$ cat config.mk
export PLATFORM = ihp-sg13g2
export DESIGN_NAME = move_sched
export DESIGN_NICKNAME = d
export VERILOG_FILES = /design/src/rtl/move_sched.sv
export SDC_FILE = /design/constraint.sdc
export NUM_CORES = 1
export LEC_CHECK = 0
export BUFFER_PORTS_ARGS = -buffer_cell sg13g2_buf_2
export CORE_ASPECT_RATIO = 0.6
export CORE_MARGIN = 35
export CORE_UTILIZATION = 45
export CTS_BUF_LIST = sg13g2_buf_2
export DETAILED_ROUTE_END_ITERATION = 7
export PLACE_DENSITY = 0.69
export SYNTH_ARGS = -nofsm -noshare
export SYNTH_HDL_FRONTEND = slang
export SYNTH_SLANG_ARGS = --single-unit
$ cat constraint.sdc
create_clock -name pixelclk -period 2.1 [get_ports pixelclk]
set_input_delay 0.42 -clock pixelclk [delete_from_list [all_inputs] [get_ports pixelclk]]
set_output_delay 0.42 -clock pixelclk [all_outputs]
set_load 0.01 [all_outputs]
$ cat src/rtl/move_sched.sv
// Vblank-synchronised command scheduler: request FIFO, engine handshake and undo history stack.
// Optional MOVE_CNT_EN adds a saturating net-move counter output (move_cnt).
`timescale 1ns/1ps
module move_sched #(
    parameter int QDEPTH = 4,
    parameter int HDEPTH = 64,
    parameter int TMO    = 1023
) (
    input  logic                      pixelclk,
    input  logic                      rst,
    input  logic                      key_enU,
    input  logic                      key_enD,
    input  logic                      key_enL,
    input  logic                      key_enR,
    input  logic                      key_enC,
    input  logic                      undo_req,
    input  logic                      restart_req,
    input  logic                      i_vblank,
    output logic                      cmd_valid,
    input  logic                      cmd_ready,
    output logic [2:0]                cmd_op,
    output logic [1:0]                cmd_dir,
    output logic                      cmd_pull,
    input  logic                      done,
    input  logic                      done_moved,
    input  logic                      done_pushed,
    output logic                      busy,
    output logic                      drop,
    output logic [$clog2(HDEPTH):0]   hist_cnt,
`ifdef MOVE_CNT_EN
    output logic [15:0]               move_cnt,
`endif
    output logic                      tmo_err
);

    localparam int QAW = $clog2(QDEPTH);
    localparam int HAW = $clog2(HDEPTH);
    localparam int TW  = $clog2(TMO + 1);
    localparam logic [QAW:0] Q_FULL = (QAW + 1)'(QDEPTH);
    localparam logic [HAW:0] H_FULL = (HAW + 1)'(HDEPTH);

    localparam logic [2:0] OP_UP      = 3'd0;
    localparam logic [2:0] OP_DOWN    = 3'd1;
    localparam logic [2:0] OP_LEFT    = 3'd2;
    localparam logic [2:0] OP_RIGHT   = 3'd3;
    localparam logic [2:0] OP_CONFIRM = 3'd4;
    localparam logic [2:0] OP_UNDO    = 3'd5;
    localparam logic [2:0] OP_RESTART = 3'd6;

    typedef enum logic [2:0] {
        S_IDLE      = 3'd0,
        S_WAIT_VBL  = 3'd1,
        S_ISSUE     = 3'd2,
        S_WAIT_DONE = 3'd3,
        S_RECORD    = 3'd4
    } state_t;

    state_t            state_r;
    logic [2:0]        q_mem [QDEPTH];
    logic [QAW-1:0]    q_rd_r;
    logic [QAW-1:0]    q_wr_r;
    logic [QAW:0]      q_cnt_r;
    logic [2:0]        h_mem [HDEPTH];
    logic [HAW-1:0]    h_wr_r;
    logic [2:0]        op_r;
    logic              moved_r;
    logic              pushed_r;
    logic [TW-1:0]     tmo_cnt_r;

    logic              req_valid_s;
    logic [2:0]        req_op_s;
    logic              q_empty_s;
    logic              q_full_s;
    logic              push_s;
    logic              pop_s;
    logic              flush_s;
    logic [2:0]        head_s;
    logic [HAW-1:0]    h_top_idx_s;
    logic [2:0]        h_top_s;
    logic              h_we_s;

    assign q_empty_s   = (q_cnt_r == '0);
    assign q_full_s    = (q_cnt_r == Q_FULL);
    assign head_s      = q_mem[q_rd_r];
    assign h_top_idx_s = h_wr_r - HAW'(1);
    assign h_top_s     = h_mem[h_top_idx_s];
    assign busy        = (state_r != S_IDLE) || !q_empty_s;

    // Priority encode coincident request pulses; only the winner is considered for enqueue.
    always_comb begin
        req_valid_s = 1'b1;
        req_op_s    = 3'd0;
        if (restart_req) begin
            req_op_s = OP_RESTART;
        end else if (undo_req) begin
            req_op_s = OP_UNDO;
        end else if (key_enU) begin
            req_op_s = OP_UP;
        end else if (key_enD) begin
            req_op_s = OP_DOWN;
        end else if (key_enL) begin
            req_op_s = OP_LEFT;
        end else if (key_enR) begin
            req_op_s = OP_RIGHT;
        end else if (key_enC) begin
            req_op_s = OP_CONFIRM;
        end else begin
            req_valid_s = 1'b0;
        end
    end

    // FIFO control strobes derived from the request and the FSM dequeue point.
    always_comb begin
        flush_s = req_valid_s && (req_op_s == OP_RESTART);
        push_s  = req_valid_s && !flush_s && !q_full_s;
        pop_s   = (state_r == S_WAIT_VBL) && i_vblank && !q_empty_s;
        h_we_s  = (state_r == S_RECORD) && !op_r[2] && moved_r;
    end

    // Request FIFO storage; a restart always lands in slot 0 of a flushed queue.
    always_ff @(posedge pixelclk) begin
        if (flush_s) begin
            q_mem[0] <= OP_RESTART;
        end else if (push_s) begin
            q_mem[q_wr_r] <= req_op_s;
        end else begin
            q_mem[q_wr_r] <= q_mem[q_wr_r];
        end
    end

    // Request FIFO pointers, occupancy and the drop pulse.
    always_ff @(posedge pixelclk) begin
        if (rst) begin
            q_rd_r  <= '0;
            q_wr_r  <= '0;
            q_cnt_r <= '0;
            drop    <= 1'b0;
        end else if (flush_s) begin
            q_rd_r  <= '0;
            q_wr_r  <= QAW'(1);
            q_cnt_r <= (QAW + 1)'(1);
            drop    <= 1'b0;
        end else begin
            drop <= req_valid_s && q_full_s;
            if (push_s) q_wr_r <= q_wr_r + QAW'(1);
            if (pop_s)  q_rd_r <= q_rd_r + QAW'(1);
            case ({push_s, pop_s})
                2'b10:   q_cnt_r <= q_cnt_r + (QAW + 1)'(1);
                2'b01:   q_cnt_r <= q_cnt_r - (QAW + 1)'(1);
                default: q_cnt_r <= q_cnt_r;
            endcase
        end
    end

    // History storage: circular, so a full stack overwrites its oldest entry.
    always_ff @(posedge pixelclk) begin
        if (h_we_s) begin
            h_mem[h_wr_r] <= {op_r[1:0], pushed_r};
        end else begin
            h_mem[h_wr_r] <= h_mem[h_wr_r];
        end
    end

    // Scheduler FSM with registered command outputs and history bookkeeping.
    always_ff @(posedge pixelclk) begin
        if (rst) begin
            state_r   <= S_IDLE;
            cmd_valid <= 1'b0;
            cmd_op    <= 3'd0;
            cmd_dir   <= 2'd0;
            cmd_pull  <= 1'b0;
            op_r      <= 3'd0;
            moved_r   <= 1'b0;
            pushed_r  <= 1'b0;
            tmo_cnt_r <= '0;
            tmo_err   <= 1'b0;
            h_wr_r    <= '0;
            hist_cnt  <= '0;
`ifdef MOVE_CNT_EN
            move_cnt  <= 16'd0;
`endif
        end else begin
            case (state_r)
                S_IDLE: begin
                    if (!q_empty_s) state_r <= S_WAIT_VBL;
                end
                S_WAIT_VBL: begin
                    if (i_vblank) begin
                        if (q_empty_s) begin
                            state_r <= S_IDLE;
                        end else if (head_s == OP_UNDO && hist_cnt == '0) begin
                            state_r <= S_IDLE;
                        end else begin
                            state_r   <= S_ISSUE;
                            cmd_valid <= 1'b1;
                            cmd_op    <= head_s;
                            op_r      <= head_s;
                            if (head_s == OP_UNDO) begin
                                cmd_dir  <= h_top_s[2:1] ^ 2'b01;
                                cmd_pull <= h_top_s[0];
                            end else begin
                                cmd_dir  <= head_s[1:0];
                                cmd_pull <= 1'b0;
                            end
                        end
                    end
                end
                S_ISSUE: begin
                    if (cmd_ready) begin
                        state_r   <= S_WAIT_DONE;
                        cmd_valid <= 1'b0;
                        tmo_cnt_r <= '0;
                    end
                end
                S_WAIT_DONE: begin
                    if (done) begin
                        state_r  <= S_RECORD;
                        moved_r  <= done_moved;
                        pushed_r <= done_pushed;
                    end else if (tmo_cnt_r == TW'(TMO - 1)) begin
                        state_r <= S_IDLE;
                        tmo_err <= 1'b1;
                    end else begin
                        tmo_cnt_r <= tmo_cnt_r + TW'(1);
                    end
                end
                S_RECORD: begin
                    state_r <= S_IDLE;
                    case (op_r)
                        OP_UP, OP_DOWN, OP_LEFT, OP_RIGHT: begin
                            if (moved_r) begin
                                h_wr_r <= h_wr_r + HAW'(1);
                                if (hist_cnt != H_FULL) hist_cnt <= hist_cnt + (HAW + 1)'(1);
`ifdef MOVE_CNT_EN
                                if (move_cnt != 16'hFFFF) move_cnt <= move_cnt + 16'd1;
`endif
                            end
                        end
                        OP_UNDO: begin
                            if (hist_cnt != '0) begin
                                h_wr_r   <= h_top_idx_s;
                                hist_cnt <= hist_cnt - (HAW + 1)'(1);
                            end
`ifdef MOVE_CNT_EN
                            if (move_cnt != 16'd0) move_cnt <= move_cnt - 16'd1;
`endif
                        end
                        OP_RESTART: begin
                            h_wr_r   <= '0;
                            hist_cnt <= '0;
`ifdef MOVE_CNT_EN
                            move_cnt <= 16'd0;
`endif
                        end
                        default: begin
                            hist_cnt <= hist_cnt;
                        end
                    endcase
                end
                default: begin
                    state_r   <= S_IDLE;
                    cmd_valid <= 1'b0;
                end
            endcase
        end
    end

endmodule
==> report_table.html, run 1 <==
<table>
<tr><th>Metric</th><th>Value</th></tr>
<tr><th colspan="2">Run status</th></tr>
<tr><td>Run status</td><td>finished, final reports clean</td></tr>
<tr><th colspan="2">Clocking</th></tr>
<tr><td>Library cell used as clock root buffer</td><td>buf_2</td></tr>
<tr><td># clock sinks</td><td>250</td></tr>
<tr><td>Worst-case clock buffer depth</td><td>3</td></tr>
<tr><td>Post-cts resize count</td><td>0</td></tr>
<tr><td>Latest clock arrival within the worst-skew pair</td><td>510 ps</td></tr>
<tr><td>H-tree lvl count</td><td>3</td></tr>
<tr><td>Total CTS buffers</td><td>62</td></tr>
<tr><td>Post-CTS setup repair buffer count</td><td>0</td></tr>
<tr><td>Number of hold buffers added after CTS</td><td>0</td></tr>
<tr><td>Register clock-pin slew on the reported worst setup and hold paths</td><td>approximately 70 ps</td></tr>
<tr><td>Clock tree from TritonCTS</td><td>done</td></tr>
<tr><th colspan="2">Floorplanning</th></tr>
<tr><td>Die Area</td><td>0.0907 mm²</td></tr>
<tr><td>Taps Inserted</td><td>0</td></tr>
<tr><td>Core outline area</td><td>0.0514 mm²</td></tr>
<tr><td>Die outline width</td><td>~370 µm</td></tr>
<tr><td>Row cnt</td><td>46</td></tr>
<tr><td>I/O pin count</td><td>31</td></tr>
<tr><td>Die extent in y</td><td>248 µm</td></tr>
<tr><td>Initial Utilization</td><td>a little under half</td></tr>
<tr><th colspan="2">Synthesis</th></tr>
<tr><td>Top FF cell, synth</td><td>dfrbpq_1</td></tr>
<tr><td>Netlist cell types</td><td>38</td></tr>
<tr><td>Post-synthesis average cell area</td><td>~20 µm²</td></tr>
<tr><td>Cell count after synthesis</td><td>1198</td></tr>
<tr><td>Post-Syn Area</td><td>around 0.024 mm²</td></tr>
<tr><td>FF+latch count, synth</td><td>250</td></tr>
<tr><td>Yosys warning count</td><td>1</td></tr>
<tr><td>Proportion of synthesized chip area in sequential cells</td><td>around half</td></tr>
<tr><th colspan="2">Route</th></tr>
<tr><td>Via density per instance</td><td>6.01</td></tr>
<tr><td>DR WL Metal4</td><td>about 1.2 mm</td></tr>
<tr><td>Routed length on Metal2</td><td>20.6 mm</td></tr>
<tr><td>Post-detailed-route wirelength per cell</td><td>31.2 µm</td></tr>
<tr><td>Vias post-DR</td><td>9519</td></tr>
<tr><td>Drt total wl</td><td>49.3 mm</td></tr>
<tr><td>DRC Markers</td><td>0</td></tr>
<tr><td>TritonRoute pass-1 iters</td><td>5</td></tr>
<tr><td>Detail Route Metal3 WL</td><td>27.4 mm</td></tr>
<tr><td>Detail Route Antenna Nets</td><td>0</td></tr>
<tr><td>First DRT Iteration DRCs</td><td>550</td></tr>
<tr><th colspan="2">Placed design</th></tr>
<tr><td>Placed Area</td><td>0.0258 mm²</td></tr>
<tr><td>Input/output buffers</td><td>30</td></tr>
<tr><td>DP HPWL</td><td>38.0 mm</td></tr>
<tr><td>Cell count after placement</td><td>1500</td></tr>
<tr><td>Setup WS pre-CTS</td><td>181 ps</td></tr>
<tr><td>Global placement routability congestion</td><td>0.485</td></tr>
<tr><th colspan="2">Worst setup path</th></tr>
<tr><td>Required time at the endpoint of the critical path</td><td>2500 ps</td></tr>
<tr><td>Worst setup path class</td><td>register to register</td></tr>
<tr><td>Biggest fanout along the worst timing path</td><td>8</td></tr>
<tr><td>WP data arrival</td><td>2420 ps</td></tr>
<tr><td>Kind of end point of the critical path</td><td>register</td></tr>
<tr><td>Startpoint types</td><td>register</td></tr>
<tr><td>Number of cells traversed by the worst register-to-register path</td><td>10</td></tr>
<tr><th colspan="2">Power</th></tr>
<tr><td>Overall power after layout</td><td>8.86 mW</td></tr>
<tr><td>Worst ir drop on vdd</td><td>4290 µV</td></tr>
<tr><td>Cell leakage power</td><td>1670 nW</td></tr>
<tr><td>Pwr per Cell Area</td><td>roughly 330 mW/mm²</td></tr>
<tr><td>Int Pwr</td><td>7.30 mW</td></tr>
<tr><td>Share of power burned in combinational logic</td><td>6.3%</td></tr>
<tr><td>Sw frac</td><td>17.5%</td></tr>
<tr><td>Switching power summed over all nets</td><td>1.55 mW</td></tr>
<tr><td>Clock network fraction of design power</td><td>20.4%</td></tr>
<tr><td>Fraction of power consumed by sequential logic</td><td>73.2%</td></tr>
<tr><th colspan="2">Timing</th></tr>
<tr><td>Clock Skew</td><td>about 52 ps</td></tr>
<tr><td>Number of max-fanout violations in the final report</td><td>0</td></tr>
<tr><td>Total count of max-transition violations in the final report</td><td>0</td></tr>
<tr><td>Max-Slew Margin vs Limit</td><td>about four fifths</td></tr>
<tr><td>Setup ws final</td><td>81.9 ps</td></tr>
<tr><td>Smallest hold slack</td><td>79.9 ps</td></tr>
<tr><td>Final setup violation count</td><td>0</td></tr>
<tr><td>Fmax</td><td>between 0.4 and 0.5 GHz</td></tr>
<tr><td>Final hold violations</td><td>0</td></tr>
<tr><td>RSZ-0062 raised after global routing</td><td>false</td></tr>
<tr><td>Period utilisation layout</td><td>96.1%</td></tr>
<tr><td>Actual transition at the worst max-transition pin</td><td>546 ps</td></tr>
<tr><td>Fin crit period</td><td>2020 ps</td></tr>
<tr><td>Total negative slack</td><td>0 ps</td></tr>
<tr><th colspan="2">Cells and area</th></tr>
<tr><td>Area Growth Syn to Fin</td><td>11.8%</td></tr>
<tr><td>Fraction of the core area covered by cells at the end of the flow</td><td>51.5%</td></tr>
<tr><td>Final design instance area without fill</td><td>0.0265 mm²</td></tr>
<tr><td>Inserted Diodes</td><td>0</td></tr>
<tr><td>Share of cells above drive strength 1</td><td>between 9 and 10%</td></tr>
<tr><td>Filler Cells Inserted</td><td>~2900</td></tr>
<tr><td>Number of nets in the layout</td><td>roughly 1600</td></tr>
<tr><td>Filler-free cell count of the finished design</td><td>1583</td></tr>
<tr><th colspan="2">Hold path</th></tr>
<tr><td>Kind of path behind the tightest hold check</td><td>primary input to register</td></tr>
<tr><td>Count of cells along the worst hold path</td><td>3</td></tr>
<tr><th colspan="2">Global routing</th></tr>
<tr><td>Total congestion overflow</td><td>0</td></tr>
<tr><td>Antenna violations before repair</td><td>1</td></tr>
<tr><td>Maximum number of pins on one net before global-route repair</td><td>9</td></tr>
<tr><td>GRT Resource Usage Total</td><td>7.05%</td></tr>
<tr><td>Wire length of the first global-routing pass</td><td>74.0 mm</td></tr>
<tr><td>Vias in the first global route</td><td>around 10000</td></tr>
<tr><th colspan="2">Job</th></tr>
<tr><td>Max-Cap Viols</td><td>0</td></tr>
</table>
[registers in the layout (all words and copies together) (netlist names), named ones only]
name and cells:
cmd_dir 2, cmd_pull 1, cmd_valid 1, drop 1, h_mem 192, h_wr_r 6
hist_cnt 7, moved_r 1, op_r 3, pushed_r 1, q_cnt_r 3, q_mem 12
q_rd_r 2, q_wr_r 2, state_r 3, tmo_cnt_r 10, tmo_err 1
[routing by layer]
metal | vias to the layer above | GRT usage [%] | part of all wire [%]
Metal5 | - | 0 | 0.20
Metal1 | 4931 | - | -
Metal4 | 12 | 0.0231 | 2.4
Metal3 | 194 | 14.5 | 56
Metal2 | 4382 | 13.5 | 42
[area by class of cell]
| class | instances | area [µm²] | area share [%] |
|---|---|---|---|
| flip-flops and latches | 250 | 12200 | 46.3 |
| multi-input cells | 816 | 10300 | 38.8 |
| tie cells | 250 | 1810 | 6.86 |
| repair buffers | 154 | 1260 | 4.77 |
| clock buffers | 65 | 590 | 2.23 |
| inverters | 30 | 167 | 0.631 |
| clock inverters | 18 | 107 | 0.405 |
[path summary, 6_finish.rpt]
path,startpoint,end,slack (ps)
setup reg to reg,h_wr_r[1],cmd_dir[1],80
hold / removal,done_moved,moved_r,80
hold reg to reg,tmo_err,tmo_err,300
setup / recovery,h_wr_r[1],cmd_dir[1],80
[synth_stat cells, types with 4 or more instances]
library cell    n  share of area [%]
a21o_1         10               0.54
a21oi_1        64                2.5
a221oi_1       25                1.5
a22oi_1        34                1.6
and2_1         18               0.69
and3_1          9               0.48
buf_1          65                2.0
buf_2          20               0.77
buf_4          10               0.61
buf_8           4               0.40
dfrbpq_1      250                 52
inv_1          28               0.64
mux2_1        237                 18
mux4_1         11                1.8
nand2_1        77                2.4
nand2_2        29                1.3
nand2b_1       33                1.3
nand3_1        22               0.84
nand3b_1       15               0.80
nand4_1         9               0.41
nor2_1         57                1.7
nor2_2          6               0.28
nor2b_1        25               0.96
nor3_1         20               0.77
nor3_2          5               0.34
nor4_1         15               0.69
o21ai_1        51                2.0
or2_1          10               0.38
or3_1          11               0.59
or4_1           4               0.25
xnor2_1         9               0.55
xor2_1          6               0.37
[power groups by stage]
| stage | clock [mW] | combinational, mW | sequential [mW] |
|---|---|---|---|
| after floorplan | 0 | 0.422 | 6.59 |
| after CTS | 1.82 | 0.546 | 6.49 |
| after global placement | 0 | 0.538 | 6.60 |
| after detailed placement | 0 | 0.543 | 6.61 |
| final | 1.81 | 0.560 | 6.49 |
| after global routing | 2.02 | 0.612 | 6.48 |
[worst max-delay path, stage by stage, from the launching register on]
cell and delay, ps:
dfrbpq_1 310, buf_2 180, buf_1 230, buf_1 250
mux4_1 210, o21ai_1 110, a21oi_1 60, nor4_1 160
o21ai_1 140, a21oi_1 160, o21ai_1 90
[layout by cell type, fill, tap and decap left out]
| cell | instances |
|---|---|
| a21o_1 | 10 |
| a21oi_1 | 64 |
| a21oi_2 | 1 |
| a221oi_1 | 25 |
| a22oi_1 | 34 |
| and2_1 | 18 |
| and3_1 | 9 |
| and4_1 | 1 |
| buf_1 | 109 |
| buf_2 | 105 |
| buf_4 | 1 |
| buf_8 | 4 |
| dfrbpq_1 | 250 |
| inv_1 | 43 |
| inv_2 | 4 |
| inv_4 | 1 |
| mux2_1 | 237 |
| mux4_1 | 11 |
| nand2_1 | 77 |
| nand2_2 | 29 |
| nand2b_1 | 33 |
| nand3_1 | 22 |
| nand3b_1 | 15 |
| nand4_1 | 9 |
| nor2_1 | 57 |
| nor2_2 | 6 |
| nor2b_1 | 25 |
| nor3_1 | 20 |
| nor3_2 | 5 |
| nor4_1 | 15 |
| nor4_2 | 2 |
| o21ai_1 | 51 |
| or2_1 | 10 |
| or3_1 | 11 |
| or4_1 | 4 |
| tiehi | 250 |
| xnor2_1 | 9 |
| xor2_1 | 6 |
[logic make-up (layout without fill, tap and decap cells)]
kind of cell	Yosys count	in the layout	synth area share, %
compound gates	185	185	8.09
xor+xnor	15	15	0.920
mux	248	248	19.9
simple gates	368	368	14.4
buf+inv	131	267	4.86
flops	250	250	51.7
other cells	1	250	0.0307
(Power assumes the default switching activity.)
==> run 2: changes to the inputs <==
CTS_BUF_LIST = not set   (was sg13g2_buf_2)
==> run 2 against run 1 <==
- register-to-register slack improved by 30 ps
- non-clock buffer count unchanged
- combinational power about the same
- clock power increased by 140%
- sequential share of layout area decreased by 2.0 points
- global-route usage about the same
==> report_table.html, run 2 (same netlist as run 1, synthesis figures left out) <==
<table>
<tr><th>Metric</th><th>Value</th></tr>
<tr><th colspan="2">Route</th></tr>
<tr><td>First DRT Iteration DRCs</td><td>534 (-2.9%)</td></tr>
<tr><td>Detail Route Antenna Nets</td><td>0 (unchanged)</td></tr>
<tr><td>DRC Markers</td><td>0 (unchanged)</td></tr>
<tr><td>TritonRoute pass-1 iters</td><td>5 (unchanged)</td></tr>
<tr><td>Post-detailed-route wirelength per cell</td><td>32.0 µm (+2.7%)</td></tr>
<tr><td>Vias post-DR</td><td>9447 (-0.76%)</td></tr>
<tr><td>Drt total wl</td><td>49.3 mm (about the same)</td></tr>
<tr><td>Via density per instance</td><td>6.13 (+1.9%)</td></tr>
<tr><th colspan="2">Worst setup path</th></tr>
<tr><td>Worst setup path class</td><td>register to register</td></tr>
<tr><td>Reg2reg start</td><td>h_wr_r[1]</td></tr>
<tr><td>Biggest fanout along the worst timing path</td><td>8 (unchanged)</td></tr>
<tr><td>Setup slack, reg-to-reg</td><td>110 ps (+30 ps)</td></tr>
<tr><td>Number of cells traversed by the worst register-to-register path</td><td>10 (unchanged)</td></tr>
<tr><td>Required time at the endpoint of the critical path</td><td>2240 ps (-260 ps)</td></tr>
<tr><td>Startpoint types</td><td>register</td></tr>
<tr><td>WP data arrival</td><td>2130 ps (-290 ps)</td></tr>
<tr><td>Kind of end point of the critical path</td><td>register</td></tr>
<tr><td>RR Endpoint</td><td>cmd_dir[1]</td></tr>
<tr><th colspan="2">Clocking</th></tr>
<tr><td>Post-CTS setup repair buffer count</td><td>0 (unchanged)</td></tr>
<tr><td>Total CTS buffers</td><td>41 (-34%)</td></tr>
<tr><td>Library cell used as clock root buffer</td><td>buf_16</td></tr>
<tr><td>Post-cts resize count</td><td>0 (unchanged)</td></tr>
<tr><td># clock sinks</td><td>250 (unchanged)</td></tr>
<tr><td>Latest clock arrival within the worst-skew pair</td><td>260 ps (-250 ps)</td></tr>
<tr><td>Clock tree from TritonCTS</td><td>done</td></tr>
<tr><td>Number of hold buffers added after CTS</td><td>0 (unchanged)</td></tr>
<tr><td>H-tree lvl count</td><td>3 (unchanged)</td></tr>
<tr><td>Register clock-pin slew on the reported worst setup and hold paths</td><td>20 ps (-50 ps)</td></tr>
<tr><td>Worst-case clock buffer depth</td><td>3 (unchanged)</td></tr>
<tr><th colspan="2">Placed design</th></tr>
<tr><td>DP HPWL</td><td>38.0 mm (unchanged)</td></tr>
<tr><td>Cell count after placement</td><td>1500 (unchanged)</td></tr>
<tr><td>Global placement routability congestion</td><td>0.485 (unchanged)</td></tr>
<tr><td>Input/output buffers</td><td>30 (unchanged)</td></tr>
<tr><th colspan="2">Cells and area</th></tr>
<tr><td>Filler-free cell count of the finished design</td><td>1542 (-2.6%)</td></tr>
<tr><td>Inserted Diodes</td><td>0 (unchanged)</td></tr>
<tr><td>Filler Cells Inserted</td><td>2742 (-4.5%)</td></tr>
<tr><td>Area Growth Syn to Fin</td><td>16.9%</td></tr>
<tr><td>Number of flip-flops in the largest register</td><td>192 (unchanged)</td></tr>
<tr><td>Number of nets in the layout</td><td>1557 (-1.3%)</td></tr>
<tr><td>Most flops, register</td><td>h_mem</td></tr>
<tr><td>Sequential cell area</td><td>0.0122 mm² (unchanged)</td></tr>
<tr><td>Share of cells above drive strength 1</td><td>8.56% (-1.4 points)</td></tr>
<tr><td>Highest-count cells in the layout ignoring fill and taps</td><td>dfrbpq_1, tiehi, mux2_1</td></tr>
<tr><td>Largest registers ranked by flip-flop count</td><td>h_mem: 192 flops, q_mem: 12 flops, tmo_cnt_r: 10 flops</td></tr>
<tr><td>Area used by multi-input combinational logic</td><td>0.0103 mm² (unchanged)</td></tr>
<tr><th colspan="2">Global routing</th></tr>
<tr><td>Maximum number of pins on one net before global-route repair</td><td>9 (unchanged)</td></tr>
<tr><td>Antenna violations before repair</td><td>0 (-1)</td></tr>
<tr><td>GRT Resource Usage Total</td><td>7.04% (-0.0083 points)</td></tr>
<tr><td>Wire length of the first global-routing pass</td><td>74.3 mm (+0.33%)</td></tr>
<tr><td>Total congestion overflow</td><td>0 (unchanged)</td></tr>
<tr><td>Vias in the first global route</td><td>10200 (-1.1%)</td></tr>
<tr><th colspan="2">Floorplanning</th></tr>
<tr><td>Initial Utilization</td><td>46.1% (unchanged)</td></tr>
<tr><td>Die outline width</td><td>366 µm (unchanged)</td></tr>
<tr><td>Die extent in y</td><td>248 µm (unchanged)</td></tr>
<tr><td>Row cnt</td><td>46 (unchanged)</td></tr>
<tr><td>Taps Inserted</td><td>0 (unchanged)</td></tr>
<tr><td>Core outline area</td><td>0.0514 mm² (unchanged)</td></tr>
<tr><td>I/O pin count</td><td>31 (unchanged)</td></tr>
<tr><td>Die Area</td><td>0.0907 mm² (unchanged)</td></tr>
<tr><th colspan="2">Timing</th></tr>
<tr><td>Fmax</td><td>0.502 GHz (+1.4%)</td></tr>
<tr><td>Number of max-fanout violations in the final report</td><td>0 (unchanged)</td></tr>
<tr><td>Period utilisation layout</td><td>94.8% (-1.3 points)</td></tr>
<tr><td>Fin crit period</td><td>1990 ps (-27.1 ps)</td></tr>
<tr><td>Total count of max-transition violations in the final report</td><td>0 (unchanged)</td></tr>
<tr><td>Clock Skew</td><td>8.19 ps (-44.2 ps)</td></tr>
<tr><td>Max-Slew Margin vs Limit</td><td>79.2% (+0.97 points)</td></tr>
<tr><td>RSZ-0062 raised after global routing</td><td>false</td></tr>
<tr><td>Final hold violations</td><td>0 (unchanged)</td></tr>
<tr><td>Total negative slack</td><td>0 ps (unchanged)</td></tr>
<tr><td>Actual transition at the worst max-transition pin</td><td>522 ps (-24.2 ps)</td></tr>
<tr><td>Final setup violation count</td><td>0 (unchanged)</td></tr>
<tr><td>Smallest hold slack</td><td>290 ps (+210 ps)</td></tr>
<tr><th colspan="2">Power</th></tr>
<tr><td>Cell leakage power</td><td>1640 nW (-1.3%)</td></tr>
<tr><td>Pwr per Cell Area</td><td>415 mW/mm² (+24%)</td></tr>
<tr><td>Worst ir drop on vdd</td><td>6730 µV (+57%)</td></tr>
<tr><th colspan="2">Hold path</th></tr>
<tr><td>Count of cells along the worst hold path</td><td>2 (-1)</td></tr>
<tr><td>Hold path endpoint</td><td>tmo_err</td></tr>
<tr><td>Kind of path behind the tightest hold check</td><td>register to register</td></tr>
<tr><td>Beginning of the worst hold path</td><td>tmo_err</td></tr>
<tr><th colspan="2">Job</th></tr>
<tr><td>Max-Cap Viols</td><td>0 (unchanged)</td></tr>
<tr><th colspan="2">Run status</th></tr>
<tr><td>Run status</td><td>finished, final reports clean</td></tr>
</table>
## run 2: layer usage
layer / routed length [µm] / track usage [%] / vias to the layer above
Metal5: 41 / 0 / -
Metal4: 958 / 0.0138 / 8
Metal3: 27100 / 14.3 / 199
Metal2: 21200 / 13.8 / 4348
Metal1: - / - / 4892
## run 2: through the flow
step / cell area (µm²) / utilization (%) / worst slack [ps] / total power [mW]
floorplan: 25500 / - / 621 / 7.01
global placement: 25800 / 50.1 / 202 / 7.14
detailed placement: 25800 / 50.1 / 181 / 7.15
CTS: 27700 / 53.8 / 186 / 11.5
global route: 27700 / 53.8 / 29.1 / 11.8
finish: 27700 / 53.8 / 109 / 11.5
## run 2: area by class of cell
cell class / instances / area share, %
sequential: 250 / 44.3
multi-input combinational: 816 / 37.1
clock buffer: 42 / 6.89
inverter: 30 / 0.603
tie: 250 / 6.56
timing repair buffer: 154 / 4.56
## run 2: where the power goes
group,switching (mW),internal (mW)
Clock,1.46,2.91
Sequential,0.0292,6.53
Combinational,0.354,0.207
Total,1.84,9.64
## run 2: how the worst max path moves through the flow
stage / startpoint / end / slack, ps / depth (start not counted)
floorplan: state_r[0] / h_mem[9][1] / 620 / 8
global placement: h_wr_r[0] / cmd_dir[1] / 200 / 10
detailed placement: h_wr_r[1] / cmd_dir[1] / 180 / 10
CTS: h_wr_r[1] / cmd_dir[1] / 190 / 10
global route: h_wr_r[1] / cmd_dir[1] / 30 / 10
finish: h_wr_r[1] / cmd_dir[1] / 110 / 10
## run 2: worst max-delay path: stages, from the launching register on
cell	delay [ps]
dfrbpq_1	280
buf_2	180
buf_1	220
buf_1	250
mux4_1	220
o21ai_1	110
a21oi_1	60
nor4_1	160
o21ai_1	140
a21oi_1	150
o21ai_1	90
==> run 3: changes to the inputs <==
ABC_AREA = 1   (was not set)
==> run 3 against run 2 <==
- area after synthesis fell by 5.6%
- worst hold slack worse by 17 ps
- sequential share of layout area rose by 2.1 points
- sequential cell count unchanged
- non-clock buffer count down 17
==> report_table.html, run 3 <==
<table>
<tr><th>Metric</th><th>Value</th></tr>
<tr><th colspan="2">Run status</th></tr>
<tr><td>Run status</td><td>finished, final reports clean</td></tr>
<tr><th colspan="2">Synthesis</th></tr>
<tr><td>Post-synthesis average cell area</td><td>15.5 µm² (-22%)</td></tr>
<tr><td>Largest family of logic cells by synthesized area</td><td>simple AND/OR/NAND/NOR gates</td></tr>
<tr><td>FF+latch count, synth</td><td>250 (unchanged)</td></tr>
<tr><td>Netlist cell types</td><td>36 (-5.3%)</td></tr>
<tr><td>Top FF cell, synth</td><td>dfrbpq_1</td></tr>
<tr><td>XOR/XNOR share of the synthesized area</td><td>0.585% (-0.33 points)</td></tr>
<tr><td>Most numerous cell in the Yosys netlist</td><td>nand2_1</td></tr>
<tr><td>Share of the synthesized area in compound gates (AO/OA/AOI/OAI)</td><td>15.1% (+7.0 points)</td></tr>
<tr><td>Cell count after synthesis</td><td>1442 (+20%)</td></tr>
<tr><td>Proportion of synthesized chip area in sequential cells</td><td>54.8% (+3.1 points)</td></tr>
<tr><td>Share of cell area taken by muxes after synthesis</td><td>0.325% (-20 points)</td></tr>
<tr><td>Largest area contributor in the synthesized netlist</td><td>dfrbpq_1</td></tr>
<tr><td>Area contributors post-synth</td><td>dfrbpq_1, nand2_1, o21ai_1, nand3_1, a22oi_1</td></tr>
<tr><td>Yosys warning count</td><td>1 (unchanged)</td></tr>
<tr><td>Simple-Gate Fraction of Synth Area</td><td>23.6% (+9.2 points)</td></tr>
<tr><td>Post-Syn Area</td><td>0.0223 mm² (-5.6%)</td></tr>
<tr><td>Area fraction of the dominant cell type after synthesis</td><td>54.8% (+3.1 points)</td></tr>
<tr><td>Commonest cells post-synth</td><td>nand2_1, dfrbpq_1, o21ai_1</td></tr>
<tr><th colspan="2">Hold path</th></tr>
<tr><td>Kind of path behind the tightest hold check</td><td>register to register</td></tr>
<tr><td>Count of cells along the worst hold path</td><td>1 (-1)</td></tr>
<tr><td>Hold path endpoint</td><td>q_cnt_r[2]</td></tr>
<tr><td>Beginning of the worst hold path</td><td>q_cnt_r[2]</td></tr>
<tr><th colspan="2">Worst setup path</th></tr>
<tr><td>Setup slack, reg-to-reg</td><td>60 ps (-50 ps)</td></tr>
<tr><td>Reg2reg start</td><td>h_wr_r[1]</td></tr>
<tr><td>Standard cell with the maximum stage delay on the critical path</td><td>dfrbpq_2</td></tr>
<tr><td>Number of cells traversed by the worst register-to-register path</td><td>12 (+2)</td></tr>
<tr><td>Startpoint types</td><td>register</td></tr>
<tr><td>Worst path most repeated cell</td><td>nand3_1</td></tr>
<tr><td>Biggest cell delay along the critical path</td><td>250 ps (-30 ps)</td></tr>
<tr><td>Biggest fanout along the worst timing path</td><td>8 (unchanged)</td></tr>
<tr><td>WP data arrival</td><td>2170 ps (+40 ps)</td></tr>
<tr><td>Kind of end point of the critical path</td><td>register</td></tr>
<tr><td>CP cell instances</td><td>nor2_2 -&gt; buf_2 -&gt; nand3_1 -&gt; nand2_2 -&gt; buf_2 -&gt; buf_1 -&gt; nand3_1 -&gt; nand3_1 -&gt; nand3_1 -&gt; nand2_1 -&gt; nand2_1 -&gt; a21oi_2</td></tr>
<tr><td>RR Endpoint</td><td>cmd_dir[1]</td></tr>
<tr><td>Worst setup path class</td><td>register to register</td></tr>
<tr><td>Required time at the endpoint of the critical path</td><td>2230 ps (about the same)</td></tr>
<tr><th colspan="2">Placed design</th></tr>
<tr><td>Placed Area</td><td>0.0245 mm² (-5.0%)</td></tr>
<tr><td>Input/output buffers</td><td>30 (unchanged)</td></tr>
<tr><td>DP HPWL</td><td>37.3 mm (-1.8%)</td></tr>
<tr><td>Global placement routability congestion</td><td>0.495 (+2.0%)</td></tr>
<tr><th colspan="2">Timing</th></tr>
<tr><td>Final hold violations</td><td>0 (unchanged)</td></tr>
<tr><td>Final setup violation count</td><td>0 (unchanged)</td></tr>
<tr><td>Clock Skew</td><td>4.38 ps (-3.81 ps)</td></tr>
<tr><td>Fmax</td><td>0.490 GHz (-2.3%)</td></tr>
<tr><td>Total count of max-transition violations in the final report</td><td>0 (unchanged)</td></tr>
<tr><td>Period utilisation layout</td><td>97.1% (+2.3 points)</td></tr>
<tr><td>Number of max-fanout violations in the final report</td><td>0 (unchanged)</td></tr>
<tr><td>Fin crit period</td><td>2040 ps (+47.7 ps)</td></tr>
<tr><td>Actual transition at the worst max-transition pin</td><td>632 ps (+110 ps)</td></tr>
<tr><td>Max-Slew Margin vs Limit</td><td>74.8% (-4.4 points)</td></tr>
<tr><th colspan="2">Floorplanning</th></tr>
<tr><td>Die outline width</td><td>358 µm (-2.3%)</td></tr>
<tr><td>Row cnt</td><td>44 (-4.3%)</td></tr>
<tr><td>Die Area</td><td>0.0868 mm² (-4.3%)</td></tr>
<tr><td>Initial Utilization</td><td>46.7% (+0.68 points)</td></tr>
<tr><td>Taps Inserted</td><td>0 (unchanged)</td></tr>
<tr><td>Die extent in y</td><td>243 µm (-2.0%)</td></tr>
<tr><td>I/O pin count</td><td>31 (unchanged)</td></tr>
<tr><td>Core outline area</td><td>0.0478 mm² (-7.0%)</td></tr>
<tr><th colspan="2">Global routing</th></tr>
<tr><td>Maximum number of pins on one net before global-route repair</td><td>9 (unchanged)</td></tr>
<tr><td>Antenna violations before repair</td><td>0 (unchanged)</td></tr>
<tr><td>GRT Resource Usage Total</td><td>7.25% (+0.21 points)</td></tr>
<tr><td>Wire length of the first global-routing pass</td><td>74.3 mm (about the same)</td></tr>
<tr><td>Vias in the first global route</td><td>10900 (+6.8%)</td></tr>
<tr><td>Total congestion overflow</td><td>0 (unchanged)</td></tr>
<tr><th colspan="2">Cells and area</th></tr>
<tr><td>Area Growth Syn to Fin</td><td>18.2%</td></tr>
<tr><td>Most flops, register</td><td>h_mem</td></tr>
<tr><td>Inserted Diodes</td><td>0 (unchanged)</td></tr>
<tr><td>Number of flip-flops in the largest register</td><td>192 (unchanged)</td></tr>
<tr><td>Largest registers ranked by flip-flop count</td><td>h_mem: 192 flops, q_mem: 12 flops, tmo_cnt_r: 10 flops</td></tr>
<tr><td>Most common cell after layout, fill and taps aside</td><td>nand2_1</td></tr>
<tr><td>Highest-count cells in the layout ignoring fill and taps</td><td>nand2_1, tiehi, dfrbpq_1</td></tr>
<tr><td>Share of cells above drive strength 1</td><td>7.61% (-0.95 points)</td></tr>
<tr><td>Fraction of the core area covered by cells at the end of the flow</td><td>55.3% (+1.4 points)</td></tr>
<tr><td>Number of nets in the layout</td><td>1803 (+16%)</td></tr>
<tr><td>Final design instance area without fill</td><td>0.0264 mm² (-4.5%)</td></tr>
<tr><th colspan="2">Clocking</th></tr>
<tr><td>Latest clock arrival within the worst-skew pair</td><td>260 ps (about the same)</td></tr>
<tr><td>Total CTS buffers</td><td>41 (unchanged)</td></tr>
<tr><td>Number of hold buffers added after CTS</td><td>0 (unchanged)</td></tr>
<tr><td># clock sinks</td><td>250 (unchanged)</td></tr>
<tr><td>H-tree lvl count</td><td>3 (unchanged)</td></tr>
<tr><td>Register clock-pin slew on the reported worst setup and hold paths</td><td>20 ps (about the same)</td></tr>
<tr><td>Worst-case clock buffer depth</td><td>3 (unchanged)</td></tr>
<tr><td>Clock tree from TritonCTS</td><td>done</td></tr>
<tr><td>Library cell used as clock root buffer</td><td>buf_16</td></tr>
<tr><th colspan="2">Route</th></tr>
<tr><td>First DRT Iteration DRCs</td><td>377 (-29%)</td></tr>
<tr><td>Detail Route Metal3 WL</td><td>25.7 mm (-5.2%)</td></tr>
<tr><td>Routed length on Metal2</td><td>21.8 mm (+2.6%)</td></tr>
<tr><td>Post-detailed-route wirelength per cell</td><td>27.4 µm (-14%)</td></tr>
<tr><td>Vias post-DR</td><td>10600 (+12%)</td></tr>
<tr><td>DRC Markers</td><td>0 (unchanged)</td></tr>
<tr><td>Via density per instance</td><td>5.94 (-3.1%)</td></tr>
<tr><td>Drt total wl</td><td>49.0 mm (-0.71%)</td></tr>
<tr><td>DR WL Metal4</td><td>1.09 mm (+14%)</td></tr>
<tr><td>TritonRoute pass-1 iters</td><td>4 (-1)</td></tr>
<tr><td>Detail Route Antenna Nets</td><td>0 (unchanged)</td></tr>
<tr><th colspan="2">Power</th></tr>
<tr><td>Switching power summed over all nets</td><td>1.82 mW (-1.3%)</td></tr>
<tr><td>Cell leakage power</td><td>1470 nW (-10%)</td></tr>
<tr><td>Fraction of power consumed by sequential logic</td><td>57.8% (+0.7 points)</td></tr>
<tr><td>Overall power after layout</td><td>11.4 mW (-0.66%)</td></tr>
<tr><td>Int Pwr</td><td>9.59 mW (-0.54%)</td></tr>
<tr><td>Worst ir drop on vdd</td><td>14300 µV (+110%)</td></tr>
<tr><td>Clock network fraction of design power</td><td>38.3% (+0.3 points)</td></tr>
<tr><td>Sw frac</td><td>15.9% (-0.097 points)</td></tr>
<tr><td>Pwr per Cell Area</td><td>432 mW/mm² (+4.0%)</td></tr>
<tr><td>Share of power burned in combinational logic</td><td>3.9% (-1.0 points)</td></tr>
<tr><th colspan="2">Job</th></tr>
<tr><td>Max-Cap Viols</td><td>0 (unchanged)</td></tr>
</table>
## run 3: changes by cell type after synthesis, moves of 14 or more
| cell | change |
|---|---|
| a21oi_1 | -15 |
| a221oi_1 | -25 |
| a22oi_1 | +25 |
| and2_1 | -17 |
| buf_1 | -16 |
| inv_1 | +38 |
| mux2_1 | -233 |
| nand2_1 | +316 |
| nand2_2 | -19 |
| nand2b_1 | -19 |
| nand3_1 | +76 |
| nor3_1 | +16 |
| nor4_1 | -14 |
| o21ai_1 | +190 |
## run 3: worst max-delay path: cells and delay by family (launching register included)
family                 cells  cell delay (ps)
DFF                        1              250
buffers and inverters      3              520
and+or+nand+nor            8             1080
AOI/OAI and AO/OA          1               60
## run 3: how the worst max path moves through the flow
| stage | from | endpoint | slack (ps) | depth (start not counted) |
|---|---|---|---|---|
| 6_report | h_wr_r[1] | cmd_dir[1] | 60 | 12 |
| 5_1_grt | op_r[0] | hist_cnt[3] | -10 | 12 |
| 3_5_place_dp | h_wr_r[1] | cmd_dir[1] | -10 | 12 |
| 4_1_cts | h_wr_r[1] | cmd_dir[1] | 50 | 12 |
| 3_3_place_gp | h_wr_r[1] | cmd_dir[1] | 10 | 12 |
| 2_1_floorplan | restart_req | q_mem[3][2] | 720 | 8 |
## run 3: layout make-up
type	count	area, µm²
clock buffer	42	1910
fill	2606	21400
timing repair buffer	137	1120
inverter	79	475
multi-input combinational	1030	8860
tie	250	1810
sequential	250	12200
## run 3: routing by layer
layer	part of all wire, %	global-route usage [%]
Metal5	0.84	0.204
Metal2	45	14.4
Metal3	52	14.3
Metal4	2.2	0.00974
## run 3: cell families (layout without fill, tap and decap cells)
family	after synthesis	count (layout)
AOI/OAI and AO/OA	356	356
xor gates and xnor gates	9	9
buffers and inverters	161	258
DFF	250	250
muxes	4	4
other	1	250
and+or+nand+nor	661	661
## run 3: power by group through the flow
| stage | clock network (mW) | logic [mW] | registers [mW] |
|---|---|---|---|
| final | 4.37 | 0.449 | 6.59 |
| after detailed placement | 0 | 0.439 | 6.64 |
| after global routing | 4.56 | 0.511 | 6.60 |
| after global placement | 0 | 0.433 | 6.64 |
| after CTS | 4.40 | 0.442 | 6.59 |
| after floorplan | 0 | 0.304 | 6.64 |
## run 3: metrics by stage
stage,setup TNS (ps),instances,hold slack [ps],worst slack [ps]
final,0,1788,273,61.2
after global routing,-11.8,1788,286,-11.8
after CTS,0,1785,269,45.4
after detailed placement,-9.97,1743,263,-9.97
after global placement,0,1743,259,13.5
after floorplan,0,1691,247,718
## run 3: what timing repair did
| item | in CTS | in global routing |
|---|---|---|
| pin swaps | 1 | 2 |
| endpoints found under the setup margin | 1 | 29 |
| gates resized for setup | 1 | 5 |
| gates cloned | 0 | 0 |
| setup buffers | 0 | 3 |
